<file path="config.mk">
export PLATFORM = ihp-sg13g2
export DESIGN_NAME = regfile_wb_arbiter
export DESIGN_NICKNAME = d
export VERILOG_FILES = /design/src/rtl/regfile_pkg.sv /design/src/rtl/rr_arbiter.sv /design/src/rtl/regfile_wb_arbiter.sv
export SDC_FILE = /design/constraint.sdc
export NUM_CORES = 1
export LEC_CHECK = 0
export ABC_AREA = 1
export BUFFER_PORTS_ARGS = -buffer_cell sg13g2_buf_2
export CAP_MARGIN = 20
export CORE_MARGIN = 17
export CORE_UTILIZATION = 45
export DETAILED_ROUTE_END_ITERATION = 16
export HOLD_SLACK_MARGIN = 0.15
export PLACE_DENSITY = 0.9
export SYNTH_ARGS = -nofsm -noshare
export SYNTH_HDL_FRONTEND = slang
export SYNTH_SLANG_ARGS = --single-unit
</file>
<file path="constraint.sdc">
create_clock -name clk_w_i -period 3.3 [get_ports clk_w_i]
set_input_delay 0.165 -clock clk_w_i [delete_from_list [all_inputs] [get_ports clk_w_i]]
set_output_delay 0.165 -clock clk_w_i [all_outputs]
set_load 0.01 [all_outputs]
</file>
<file path="src/rtl/regfile_pkg.sv">
// Register-file constants and helpers shared by the write-back arbiter,
// the register file itself and the decode stage.
package regfile_pkg;

  localparam int XLEN     = 32;
  localparam int REG_AW   = 5;
  localparam int NUM_REGS = 32;

  localparam logic [REG_AW-1:0] ZERO_REG = 5'd0;

  // x0 is hardwired to zero, so a write aimed at it must not raise the enable.
  function automatic logic writes_reg(input logic [REG_AW-1:0] rd);
    return rd != ZERO_REG;
  endfunction

endpackage

</file>
<file path="src/rtl/rr_arbiter.sv">
// Combinational round-robin arbiter: rotate the request vector so the slot after
// ptr sits at bit 0, pick the lowest set bit, then rotate the index back.
module rr_arbiter #(
  parameter int N  = 3,
  parameter int IW = $clog2(N)
) (
  input  logic [N-1:0]  req,
  input  logic [IW-1:0] ptr,
  output logic [N-1:0]  gnt,
  output logic [IW-1:0] gnt_idx
);

  localparam logic [IW:0] N_W = (IW+1)'(N);

  logic [2*N-1:0] req_dbl;
  logic [N-1:0]   req_rot;
  logic [IW-1:0]  start;
  logic [IW-1:0]  sel;
  logic [IW:0]    sum;
  logic           found;

  assign req_dbl = {req, req};

  always_comb begin
    start   = (ptr == IW'(N-1)) ? '0 : ptr + 1'b1;
    req_rot = req_dbl[start +: N];
    sel     = '0;
    found   = 1'b0;
    for (int j = 0; j < N; j++) begin
      if (!found && req_rot[j]) begin
        found = 1'b1;
        sel   = IW'(j);
      end
    end
    // Undo the rotation: (start + sel) mod N without a divider.
    sum     = {1'b0, start} + {1'b0, sel};
    gnt_idx = (sum >= N_W) ? IW'(sum - N_W) : sum[IW-1:0];
    gnt     = found ? (N'(1) << gnt_idx) : '0;
  end

endmodule

</file>
<file path="src/rtl/regfile_wb_arbiter.sv">
// Round-robin arbiter sharing the register-file write port among NUM_REQ
// write-back sources; the winning write is registered one clock after acceptance.
module regfile_wb_arbiter #(
  parameter int NUM_REQ = 3,
  parameter int XLEN    = regfile_pkg::XLEN,
  parameter int REG_AW  = regfile_pkg::REG_AW,
  parameter int GID_W   = $clog2(NUM_REQ)
) (
  input  logic                      clk_w_i,
  input  logic                      res_w_i_l,
  input  logic [NUM_REQ-1:0]        req_valid_w_i,
  input  logic [NUM_REQ*REG_AW-1:0] req_rd_w_i,
  input  logic [NUM_REQ*XLEN-1:0]   req_data_w_i,
  output logic [NUM_REQ-1:0]        req_ready_w_o,
  input  logic                      stall_w_i,
  output logic [REG_AW-1:0]         wr_reg_w_o,
  output logic [XLEN-1:0]           wr_data_w_o,
  output logic                      reg_wr_flag_w_o,
  output logic [GID_W-1:0]          grant_id_w_o
);

  import regfile_pkg::*;

  logic [GID_W-1:0]   ptr_q;
  logic [GID_W-1:0]   gnt_idx;
  logic [NUM_REQ-1:0] gnt;
  logic               accept;
  logic [REG_AW-1:0]  sel_rd;
  logic [XLEN-1:0]    sel_data;

  rr_arbiter #(.N(NUM_REQ), .IW(GID_W)) u_rr (
    .req     (req_valid_w_i),
    .ptr     (ptr_q),
    .gnt     (gnt),
    .gnt_idx (gnt_idx)
  );

  // Handshake: a transfer happens at a posedge where valid[i] & ready[i]. Ready is
  // combinational, one-hot at most, only for a valid requester, and is held low
  // during stall and reset; requesters keep valid/rd/data stable until ready.
  assign accept        = res_w_i_l & ~stall_w_i & (|req_valid_w_i);
  assign req_ready_w_o = accept ? gnt : '0;

  always_comb begin
    sel_rd   = '0;
    sel_data = '0;
    for (int i = 0; i < NUM_REQ; i++) begin
      if (gnt_idx == GID_W'(i)) begin
        sel_rd   = req_rd_w_i[i*REG_AW +: REG_AW];
        sel_data = req_data_w_i[i*XLEN +: XLEN];
      end
    end
  end

  // Reset drops any registered write and points at the last slot so requester 0 wins first.
  always_ff @(posedge clk_w_i or negedge res_w_i_l) begin
    if (!res_w_i_l) begin
      ptr_q           <= GID_W'(NUM_REQ-1);
      wr_reg_w_o      <= '0;
      wr_data_w_o     <= '0;
      reg_wr_flag_w_o <= 1'b0;
      grant_id_w_o    <= '0;
    end else if (accept) begin
      ptr_q           <= gnt_idx;
      wr_reg_w_o      <= sel_rd;
      wr_data_w_o     <= sel_data;
      reg_wr_flag_w_o <= writes_reg(sel_rd);
      grant_id_w_o    <= gnt_idx;
    end else begin
      reg_wr_flag_w_o <= 1'b0;
    end
  end

endmodule

</file>
# == After elaboration in Yosys (flattened, before gate mapping) ==
# Cells that the tools add are included.
# word_totals
in_bits,117
elab_cells,40
register_bits,42
# op_classes
n_eq_ne,3
muxes,16
n_addsub,3
n_reduce_logical,7
magnitude_cmp,1
shifts,2
bitwise_logic,3
# ops
operator,n
2-to-1 mux 32 bit,3
2-to-1 mux 5 bit,3
2-to-1 mux 2 bit,3
2-to-1 mux 3 bit,2
indexed part select 6 x 3 -> 3 bit,1
2-to-1 mux 1 bit,5
nonzero test 5 bit,1
"equality test 2 bit, second input constant",2
adder 2 x 2 -> 3 bit,1
"greater-or-equal comparator 3 x 2 -> 1 bit, second input constant",1
OR reduction 3 bit,1
"left shift 1 x 2 -> 3 bit, first input constant",1
"adder 2 x 1 -> 2 bit, second input constant",1
bitwise AND 1 bit,2
"equality test 2 x 1 -> 1 bit, second input constant",1
logical AND 1 bit,2
zero test 1 bit,2
zero test 2 bit,1
"subtractor 2 bit, second input constant",1
NOT 1 bit,1

# == Logic depth before layout (Yosys ltp) ==
# Gate-level depths: netlist of run 1.
# depth
ltp_word,19
ltp_mapped,15
depth_no_buf,15

# == By module ==
# Synthesis of run 1 repeated with hierarchy kept, for this count alone.
# unflattened
cells_unflattened,287
hier_area_um2,4808.2
# modules_own_cells
module,instances,cells_each,area_each_um2,seq_area_each_um2
regfile_wb_arbiter,1,244,4418.1,2008.5
rr_arbiter,1,43,390.1,0.0

# == Worst setup path before layout of run 1 ==
# Ideal clock, no wire load.
# synth_timing
path_type,register to register
from,register ptr_q[1]
to,register wr_data_w_o[18]
t_arrival_ns,1.207
required_ns,3.179
path_buffers,1
setup_time_ns,0.121
stages_incl_launch_ff,15
slack_ns,1.972
cell_sequence,dfrbpq_1 > inv_4 > nand2b_1 > nand2_1 > nor2b_2 > inv_2 > nand2_2 > nand3_1 > nand2_2 > nand2_2 > inv_4 > buf_8 > nand2_2 > and2_1 > a21oi_2
# synth_between
elab_chain_len,17
word_cells_on_any_way,22
# synth_rtl
element,line_no,rtl
"start, declared",regfile_wb_arbiter.sv:24,logic [GID_W-1:0] ptr_q;
"start signal, assigned",regfile_wb_arbiter.sv:58,ptr_q <= GID_W'(NUM_REQ-1);
"start signal, assigned",regfile_wb_arbiter.sv:64,ptr_q <= gnt_idx;
adder 2 x 1 -> 2 bit / equality test 2 bit (equally long branches),rr_arbiter.sv:25,start = (ptr == IW'(N-1)) ? '0 : ptr + 1'b1;
2-to-1 mux 2 bit *,rr_arbiter.sv:25,
indexed part select 6 x 3 -> 3 bit,rr_arbiter.sv:26,req_rot = req_dbl[start +: N];
2-to-1 mux 1 bit,rr_arbiter.sv:30,if (!found && req_rot[j]) begin
zero test 1 bit,rr_arbiter.sv:30,
logical AND 1 bit,rr_arbiter.sv:30,
2-to-1 mux 1 bit,rr_arbiter.sv:30,
zero test 1 bit,rr_arbiter.sv:30,
logical AND 1 bit,rr_arbiter.sv:30,
2-to-1 mux 2 bit,rr_arbiter.sv:30,
adder 2 x 2 -> 3 bit *,rr_arbiter.sv:36,"sum = {1'b0, start} + {1'b0, sel};"
greater-or-equal comparator 3 x 2 -> 1 bit / subtractor 2 bit (equally long branches),rr_arbiter.sv:37,gnt_idx = (sum >= N_W) ? IW'(sum - N_W) : sum[IW-1:0];
2-to-1 mux 2 bit *,rr_arbiter.sv:37,
zero test 2 bit,regfile_wb_arbiter.sv:48,if (gnt_idx == GID_W'(i)) begin
2-to-1 mux 32 bit (2 in a row),regfile_wb_arbiter.sv:48,
2-to-1 mux 32 bit *,regfile_wb_arbiter.sv:48,
"end signal, assigned",regfile_wb_arbiter.sv:66,wr_data_w_o <= sel_data;
"end, declared",regfile_wb_arbiter.sv:17,"output logic [XLEN-1:0] wr_data_w_o,"
# Mark *: on every way between the ends. The rest lies on a longest branch, timed or not.
# A chain may end at the register's enable or synchronous reset.

# == Worst setup path in the final report of run 1 ==
# layout_timing
from,register ptr_q[1]
to,register wr_data_w_o[24]
# Same word-level chain as after synthesis.

==> reports/results.txt, run 1 <==
Clock skew: 0.00532 ns
Synth area leader: dfrbpq_1
Setup violators final: 0
Fin. max-slew vios: 0
Initial DRC count: 173
H-tree levels: 3
Synth cell count leaders: dfrbpq_1 (41), a22oi_1 (37), nor2_1 (37)
Cts-stage hold buffer count: 4
Core ar.: 9910 sq um
Num CTS Buffers: 9
TritonCTS clock tree: done
Kind of critical path: register to register
Postcts setup bufs: 0
Synth Net Count: 423
Estimated wirelength of the detail-placed design: 10.6 mm
Initial core utilization: 0.466
Max-fanout violation count: 0
Synthesized area per cell: 15.1 sq um
Req. time, crit path: 3.39 ns
Synth warn: 1
Pre-Repair DR Iteration Count: 4
DRC violations left: 0
Setup TNS Final: 0 ns
Global-route wire length before repair: 19.0 mm
Hold path start: req_data_w_i[28]
RR Startpoint: ptr_q[1]
ANT nets after route: 0
Pin count of the biggest net entering global routing: 9
Area share of the largest cell type after synthesis: 0.435
Final #Nets: 608
DP Area: 5950 sq um
Fraction of layout cells with a size suffix above 1: 0.438
Worst setup path startpoint: ptr_q[1]
Synthesized cell area: 4620 sq um
Worst Hold Class: input pin to register
GR Overflow Total: 0
Tap Count: 0
RSZ-0062 raised after global routing: no
Vias post-DR: 2706
Die ar.: 18300 sq um
Crit-path max FO: 8
I/O pin count: 160
Max_cap viols: 0
Root Driver: buf_4
Crit start category: register
Final GP Congestion: 0.564
WHS: 0.161 ns
#FFs+latches synth: 41
# diodes: 0
Routed WL per cell: 25.4 um
Synth cell types: 26
Commonest register cell after synthesis: dfrbpq_1
Core Util, Final: 0.624
Worst-Margin Slew: 0.254 ns
Tmin final: 1.97 ns
Port buffer count: 159
Period utilization: 0.597
Row count: 26
Critical Path Sink Type: register
Die height: 135 um
Status: complete, no violations
Worst skew pair latency: 0.22 ns
GRT Util Overall: 0.0935
Vias per cell: 5.46
Cell count after synthesis: 306
Fmax: 507 MHz
Count leader, synth: dfrbpq_1
Worst path arrival time: 2.06 ns
Top post-synthesis cells by area: dfrbpq_1 (43%), a22oi_1 (8.7%), nand2_2 (8.0%)
Total Wirelength: 12.6 mm
Hold Vio Cnt, Final: 0
Post-route cell area: 6190 sq um
Sequential fraction of the synthesis area: 0.435
Worst-case clock buffer depth: 2
CTS resizes: 0
Clk pin slew, worst setup/hold paths: 0.05 ns
Area Overhead vs Synth: 33.9%
Rel. slew slack: 0.899
Vias in the first global route: 2806
Sink Count: 41
Antenna violations before repair: 0
Die width: 135 um
-- worst paths after layout --
path | endpoint | slack (ns) | cells after the start
min in group asynchronous | wr_data_w_o[27] | 0.18 | 1
min | wr_data_w_o[28] | 0.16 | 3
max in group asynchronous | grant_id_w_o[0] | 2.37 | 4
min reg2reg | wr_data_w_o[27] | 0.31 | 2
max | wr_data_w_o[24] | 1.33 | 15
max reg2reg | wr_data_w_o[24] | 1.33 | 15
-- sequential cells by signal, summed over array words and instances, names as in the netlist --
| signal | cells |
|---|---|
| grant_id_w_o | 2 |
| reg_wr_flag_w_o | 1 |
| wr_reg_w_o | 5 |
| ptr_q | 1 |
| wr_data_w_o | 32 |
-- cells in the final DEF, fill, tap and decap left out, types with 6 or more instances in the layout --
cell type    n
a22oi_1     37
inv_1       14
o21ai_1      6
and2_1      27
nor2b_1      9
buf_2      159
a21oi_1     30
nand2_1     21
nand3_1     16
dfrbpq_1    41
buf_1       29
nor2_1      37
nand2_2     34
buf_4        9
-- worst max-delay path: stages, from the launching register on --
cell,delay (ns)
dfrbpq_1,0.27
inv_4,0.06
nand2b_1,0.04
nand2_1,0.06
nor2b_2,0.10
inv_2,0.05
nand2_2,0.04
nand3_1,0.16
nand2_2,0.13
nand2_2,0.12
inv_4,0.07
buf_1,0.20
buf_1,0.28
nand2_2,0.08
and2_1,0.09
a21oi_1,0.08
-- metrics by stage --
stage | setup WS, ns | cells
global placement | 1.49 | 476
finish | 1.33 | 496
detailed placement | 1.36 | 476
global route | 1.10 | 496
floorplan | 1.97 | 306
CTS | 1.34 | 496
-- final cells by class --
type                       count  area (sq um)
timing repair buffer         192          1720
fill                         555          3720
sequential                    41          2010
clock buffer                   9           131
clock inverter                 7          38.1
multi-input combinational    233          2190
inverter                      14          99.8
-- metal layers --
layer   GRT usage  vias to the layer above  wire length (um)
Metal4          0                        0               289
Metal2      0.258                     1203              7300
Metal5          0                        -                 0
Metal3      0.131                       56              5010
Metal1          -                     1447                 -
-- kinds of logic (layout without fill, tap and decap cells) --
kind of cell | Yosys count | count (layout) | share of synthesized area
flops | 41 | 41 | 0.435
mux | 2 | 2 | 0.00786
buf+inv | 32 | 222 | 0.0912
compound gates | 76 | 76 | 0.167
xor+xnor | 1 | 1 | 0.00314
simple gates | 154 | 154 | 0.296
Power of run 1 is left out: the tool's default activity adds up to more than one toggle a clock period on the data nets, which glitch-free logic cannot reach.
==> inputs of run 2 (changes only) <==
--- a/config.mk
+++ b/config.mk
@@ -9,10 +9,10 @@
 export BUFFER_PORTS_ARGS = -buffer_cell sg13g2_buf_2
 export CAP_MARGIN = 20
 export CORE_MARGIN = 17
-export CORE_UTILIZATION = 45
+export CORE_UTILIZATION = 42
 export DETAILED_ROUTE_END_ITERATION = 16
 export HOLD_SLACK_MARGIN = 0.15
-export PLACE_DENSITY = 0.9
+export PLACE_DENSITY = 0.88
 export SYNTH_ARGS = -nofsm -noshare
 export SYNTH_HDL_FRONTEND = slang
 export SYNTH_SLANG_ARGS = --single-unit
==> constraint.sdc (replaced) <==
create_clock -name clk_w_i -period 1.8 [get_ports clk_w_i]
set_input_delay 0.09 -clock clk_w_i [delete_from_list [all_inputs] [get_ports clk_w_i]]
set_output_delay 0.09 -clock clk_w_i [all_outputs]
set_load 0.01 [all_outputs]
==> reports/results.txt, run 2 (synthesized netlist as in run 1, its figures left out) <==
I/O pin count: 160 (unchanged)
Num CTS Buffers: 9 (unchanged)
Vias post-DR: 3151 (+16%)
Critical path, cell by cell: inv_4 > nand2b_1 > nand2_1 > nor2b_2 > inv_2 > nand2_2 > nand3_1 > nand2_2 > buf_1 > nand2_2 > inv_4 > buf_1 > a22oi_1 > o21ai_1
Top Registers: wr_data_w_o x32, wr_reg_w_o x5, grant_id_w_o x2
ANT nets after route: 0 (unchanged)
Sink Count: 41 (unchanged)
Estimated wirelength of the detail-placed design: 10.7 mm (+0.46%)
Vias in the first global route: 3110 (+11%)
CP bufs+invs: 5 (unchanged)
GR Overflow Total: 0 (unchanged)
Tap Count: 0 (unchanged)
Worst skew pair latency: 0.22 ns (about the same)
# diodes: 0 (unchanged)
Initial core utilization: 0.435 (-0.0318)
PD cells: 753 nW/um^2
Worst-case clock buffer depth: 2 (unchanged)
Crit-path slowest cell: dfrbpq_2
Area Overhead vs Synth: 55.4%
Port buffer count: 159 (unchanged)
Max_cap viols: 0 (unchanged)
TritonCTS clock tree: done
Setup violators final: 0 (unchanged)
Worst Hold Class: input pin to register
CP peak stage delay: 0.24 ns (-0.04 ns)
Pin count of the biggest net entering global routing: 9 (unchanged)
Layout Cells excl Fill: 561 (+13%)
DRC violations left: 0 (unchanged)
Initial DRC count: 284 (+64%)
Status: complete, no violations
Fin. max-slew vios: 0 (unchanged)
Antenna violations before repair: 0 (unchanged)
Vias per cell: 5.62 (+3.0%)
Tmin final: 1.66 ns (-0.315 ns)
Pre-Repair DR Iteration Count: 4 (unchanged)
Clk pin slew, worst setup/hold paths: 0.04 ns (about the same)
Setup TNS Final: 0 ns (unchanged)
Root Driver: buf_4
Req. time, crit path: 1.89 ns (-1.50 ns)
Crit start category: register
Leakage power total: 276 nW
Critical Path Sink Type: register
Peak supply drop: 0.0101 V
Fmax: 604 MHz (+19%)
Most frequent cells in the layout: buf_2 (162), dlygate4sd3_1 (60), dfrbpq_1 (39)
CP top delay family: simple AND/OR/NAND/NOR gates
Worst-Margin Slew: 0.265 ns (+0.0119 ns)
Core ar.: 10600 sq um (+7.3%)
Fraction of layout cells with a size suffix above 1: 0.396 (-0.0418)
Inst Count DP: 482 (+1.3%)
Rel. slew slack: 0.894 (-0.00475)
Largest register by flop count: wr_data_w_o
Worst path most repeated cell: nand2_2
Global-route wire length before repair: 22.1 mm (+16%)
Crit-path max FO: 7 (-1)
Hold Crit Depth: 4 (+1)
Number of flip-flops in the largest register: 32 (unchanged)
Commonest non-fill, non-tap cell in the layout: buf_2
GRT Util Overall: 0.103 (+0.00980)
Total Wirelength: 15.0 mm (+19%)
Tot Pwr: 5.40 mW
Die ar.: 19300 sq um (+5.3%)
Final #Nets: 673 (+11%)
Reg2Reg Depth: 14 (-1)
H-tree levels: 3 (unchanged)
WP depth: 14 (-1)
Max-fanout violation count: 0 (unchanged)
Routed WL per cell: 26.7 um (+5.3%)
Final GP Congestion: 0.589 (+4.5%)
Hold Vio Cnt, Final: 0 (unchanged)
Row count: 27 (+3.8%)
Clock skew: 0.00367 ns (-0.00165 ns)
Period utilization: 0.920 (+0.323)
Worst path arrival time: 1.75 ns (-0.31 ns)
Die width: 139 um (+2.6%)
Die height: 139 um (+2.6%)
Kind of critical path: register to register
## run 2: cell types whose count changed in the layout (fill, tap and decap cells not counted), sizes merged
cell         change
dlygate4sd3     +56
buf              +9
## run 2: report_power, final
group	internal (mW)	switching, mW
combinational	1.28	1.76
sequential	1.80	0.152
clock	0.195	0.213
## run 2: final timing paths
check	slack, ns	to	startpoint
max in group asynchronous	0.40	wr_data_w_o[17]	res_w_i_l
setup / recovery	0.14	wr_data_w_o[28]	ptr_q[1]
hold reg to reg	0.30	wr_data_w_o[23]	wr_data_w_o[23]
hold / removal	0.16	wr_data_w_o[14]	req_data_w_i[78]
setup reg to reg	0.14	wr_data_w_o[28]	ptr_q[1]
min in group asynchronous	0.45	wr_data_w_o[27]	res_w_i_l
## run 2: metal layers
| layer | wire (um) | vias up | track usage | part of all wire |
|---|---|---|---|---|
| Metal5 | 0 | - | 0 | 0 |
| Metal4 | 1020 | 0 | 0 | 0.068 |
| Metal3 | 5650 | 145 | 0.139 | 0.38 |
| Metal2 | 8330 | 1432 | 0.294 | 0.56 |
| Metal1 | - | 1574 | - | - |
## run 2: worst reg2reg max path: stages (launching register included)
cell      delay, ns
dfrbpq_2       0.24
inv_4          0.05
nand2b_1       0.04
nand2_1        0.06
nor2b_2        0.10
inv_2          0.05
nand2_2        0.04
nand3_1        0.17
nand2_2        0.11
buf_1          0.09
nand2_2        0.10
inv_4          0.08
buf_1          0.18
a22oi_1        0.12
o21ai_1        0.10
## run 2: area by class of cell
cell class | instances | area (sq um)
Clock inverter | 7 | 38.1
Inverter | 14 | 103
Sequential cell | 41 | 2010
Timing Repair Buffer | 257 | 2700
Clock buffer | 9 | 131
Multi-Input combinational cell | 233 | 2190
Fill cell | 524 | 3450
## run 2: repair_timing
item                       CTS  global route
setup buffers                0             3
hold buffers                56             4
hold endpoints to repair    35             4
setup endpoints to repair    0            23
gates resized for setup      0             3
## run 2: per-stage QoR
stage | hold WS [ns] | utilization | instance area [sq um] | worst slack [ns]
2_1_floorplan | 0.187 | - | 4620 | 0.472
3_3_place_gp | 0.288 | 0.564 | 6000 | 0.234
3_5_place_dp | 0.294 | 0.564 | 6000 | 0.121
4_1_cts | 0.152 | 0.666 | 7080 | 0.0252
5_1_grt | 0.154 | 0.675 | 7180 | -0.00444
6_report | 0.162 | 0.675 | 7180 | 0.143
No activity file was read; power rests on OpenSTA's default activity.
==> inputs of run 3 (changes only) <==
--- a/config.mk
+++ b/config.mk
@@ -13,6 +13,7 @@
 export DETAILED_ROUTE_END_ITERATION = 16
 export HOLD_SLACK_MARGIN = 0.15
 export PLACE_DENSITY = 0.88
+export REMOVE_ABC_BUFFERS = 1
 export SYNTH_ARGS = -nofsm -noshare
 export SYNTH_HDL_FRONTEND = slang
 export SYNTH_SLANG_ARGS = --single-unit
==> reports/results.txt, run 3 (synthesized netlist as in run 1, its figures left out) <==
Die height: 139 um (unchanged)
TritonCTS clock tree: done
Commonest non-fill, non-tap cell in the layout: buf_2
Num CTS Buffers: 9 (unchanged)
Status: complete, no violations
Max-fanout violation count: 0 (unchanged)
Die width: 139 um (unchanged)
Kind of critical path: register to output pin
RSZ-0062 raised after global routing: no
Layout Cells excl Fill: 565 (+0.71%)
Clock skew: 0.00391 ns (+0.000246 ns)
H-tree levels: 3 (unchanged)
Switching power: 2.16 mW (+1.7%)
Fill count: 522 (-0.38%)
Period utilization: 0.920 (about the same)
Worst-case clock buffer depth: 2 (unchanged)
Final GP Congestion: 0.609 (+3.4%)
Top Registers: wr_data_w_o x32, wr_reg_w_o x5, grant_id_w_o x2
Clk pin slew, worst setup/hold paths: 0.05 ns (about the same)
Largest register by flop count: wr_data_w_o
Req. time, crit path: 1.71 ns (-0.18 ns)
Row count: 27 (unchanged)
Port buffer count: 159 (unchanged)
Tmin final: 1.66 ns (-0.00128 ns)
# diodes: 0 (unchanged)
ANT nets after route: 0 (unchanged)
DRC violations left: 0 (unchanged)
Pre-Repair DR Iteration Count: 4 (unchanged)
Total Wirelength: 15.5 mm (+3.4%)
Worst skew pair latency: 0.23 ns (about the same)
Worst-Margin Slew: 0.235 ns (-0.0301 ns)
Max_cap viols: 0 (unchanged)
Sink Count: 41 (unchanged)
Peak supply drop: 0.0102 V (+1.2%)
Estimated wirelength of the detail-placed design: 10.7 mm (-0.38%)
Setup violators final: 0 (unchanged)
GRT Util Overall: 0.106 (+0.00255)
Hold Vio Cnt, Final: 0 (unchanged)
Inst Count DP: 478 (-0.83%)
PD cells: 756 nW/um^2 (+0.39%)
Leakage power total: 275 nW (-0.55%)
Fin. max-slew vios: 0 (unchanged)
Vias post-DR: 3266 (+3.6%)
Crit-path max FO: 7 (unchanged)
Reg power frac: 0.356 (-0.006)
Final #Nets: 677 (+0.59%)
Clock power share: 0.076 (about the same)
GR Overflow Total: 0 (unchanged)
Die ar.: 19300 sq um (unchanged)
Initial DRC count: 330 (+16%)
Area Overhead vs Synth: 57.1%
Combinational share of power: 0.568 (+0.005)
Root Driver: buf_4
Worst path arrival time: 1.57 ns (-0.18 ns)
Antenna violations before repair: 0 (unchanged)
Pin count of the biggest net entering global routing: 9 (unchanged)
Vias per cell: 5.78 (+2.9%)
Worst Hold Class: input pin to register
Most frequent cells in the layout: buf_2 (162), dlygate4sd3_1 (63), dfrbpq_1 (39)
Vias in the first global route: 3114 (+0.13%)
Tot Pwr: 5.49 mW (+1.5%)
Critical Path Sink Type: output pin
Core ar.: 10600 sq um (unchanged)
Int Power: 3.32 mW (+1.4%)
Rel. slew slack: 0.906 (+0.0120)
Crit start category: register
Fmax: 604 MHz (about the same)
Sw Ratio: 0.394 (+0.000750)
Number of flip-flops in the largest register: 32 (unchanged)
I/O pin count: 160 (unchanged)
Fraction of layout cells with a size suffix above 1: 0.400 (+0.00428)
Global-route wire length before repair: 22.3 mm (+0.98%)
Routed WL per cell: 27.5 um (+2.7%)
Tap Count: 0 (unchanged)
Initial core utilization: 0.435 (unchanged)
[run 3: critical path, stage by stage, from the launching register on]
cell	delay [ns]
dfrbpq_2	0.24
inv_4	0.05
nand2b_1	0.04
nand2_1	0.06
nor2b_2	0.11
nand2_2	0.09
nand2_1	0.05
nand2_1	0.08
nor2_2	0.10
nand2_2	0.13
inv_4	0.06
buf_4	0.11
nand2_2	0.05
inv_2	0.06
buf_2	0.09
[run 3: per-layer routing]
layer   routed length (um)  vias up  GRT usage  part of all wire
Metal1                   -     1577          -                 -
Metal2                8370     1520      0.290              0.54
Metal3                5910      165      0.140              0.38
Metal4                1230        4     0.0137             0.079
Metal5                   5        -          0           0.00032
[run 3: worst paths after layout]
path,from,to,slack (ns),cells past startpoint
worst max register to register,ptr_q[1],wr_data_w_o[13],0.16,13
worst min register to register,wr_data_w_o[15],wr_data_w_o[15],0.31,2
worst min-delay path,req_data_w_i[94],wr_data_w_o[30],0.16,4
worst max-delay path,ptr_q[1],req_ready_w_o[2],0.14,14
min in group asynchronous,res_w_i_l,wr_data_w_o[26],0.51,2
max in group asynchronous,res_w_i_l,grant_id_w_o[1],0.72,4
[run 3: timing repair]
| action | CTS | global route |
|---|---|---|
| resized for setup | 1 | 10 |
| hold buffers | 61 | 2 |
| pin swaps | 0 | 3 |
| endpoints found under the hold margin | 36 | 2 |
| cloned | 0 | 0 |
| endpoints found under the setup margin | 2 | 25 |
| setup buffers | 0 | 8 |
[run 3: power groups by stage]
stage	Sequential [mW]	Combinational, mW	Clock (mW)
floorplan	2.03	1.69	0
global placement	1.96	2.69	0
detailed placement	1.96	2.81	0
CTS	1.96	2.89	0.425
global route	1.99	3.41	0.464
finish	1.95	3.11	0.419
[run 3: metrics by stage]
stage          TNS [ns]  hold slack (ns)  worst slack [ns]  area, sq um  utilization
4_1_cts               0            0.150           0.00428         7140        0.671
3_3_place_gp          0            0.291             0.264         5970        0.562
3_5_place_dp          0            0.292             0.146         5970        0.562
5_1_grt               0            0.151          0.000618         7260        0.683
2_1_floorplan    -37.96            0.187             -1.36         4300            -
6_report              0            0.161             0.145         7260        0.683
[run 3: layout make-up]
cell class / instances / area, sq um / area share
multi-input combinational: 233 / 2190 / 0.302
clock inverter: 7 / 38.1 / 0.00525
clock buffer: 9 / 131 / 0.0180
timing repair buffer: 261 / 2770 / 0.382
inverter: 14 / 109 / 0.0150
sequential: 41 / 2010 / 0.277
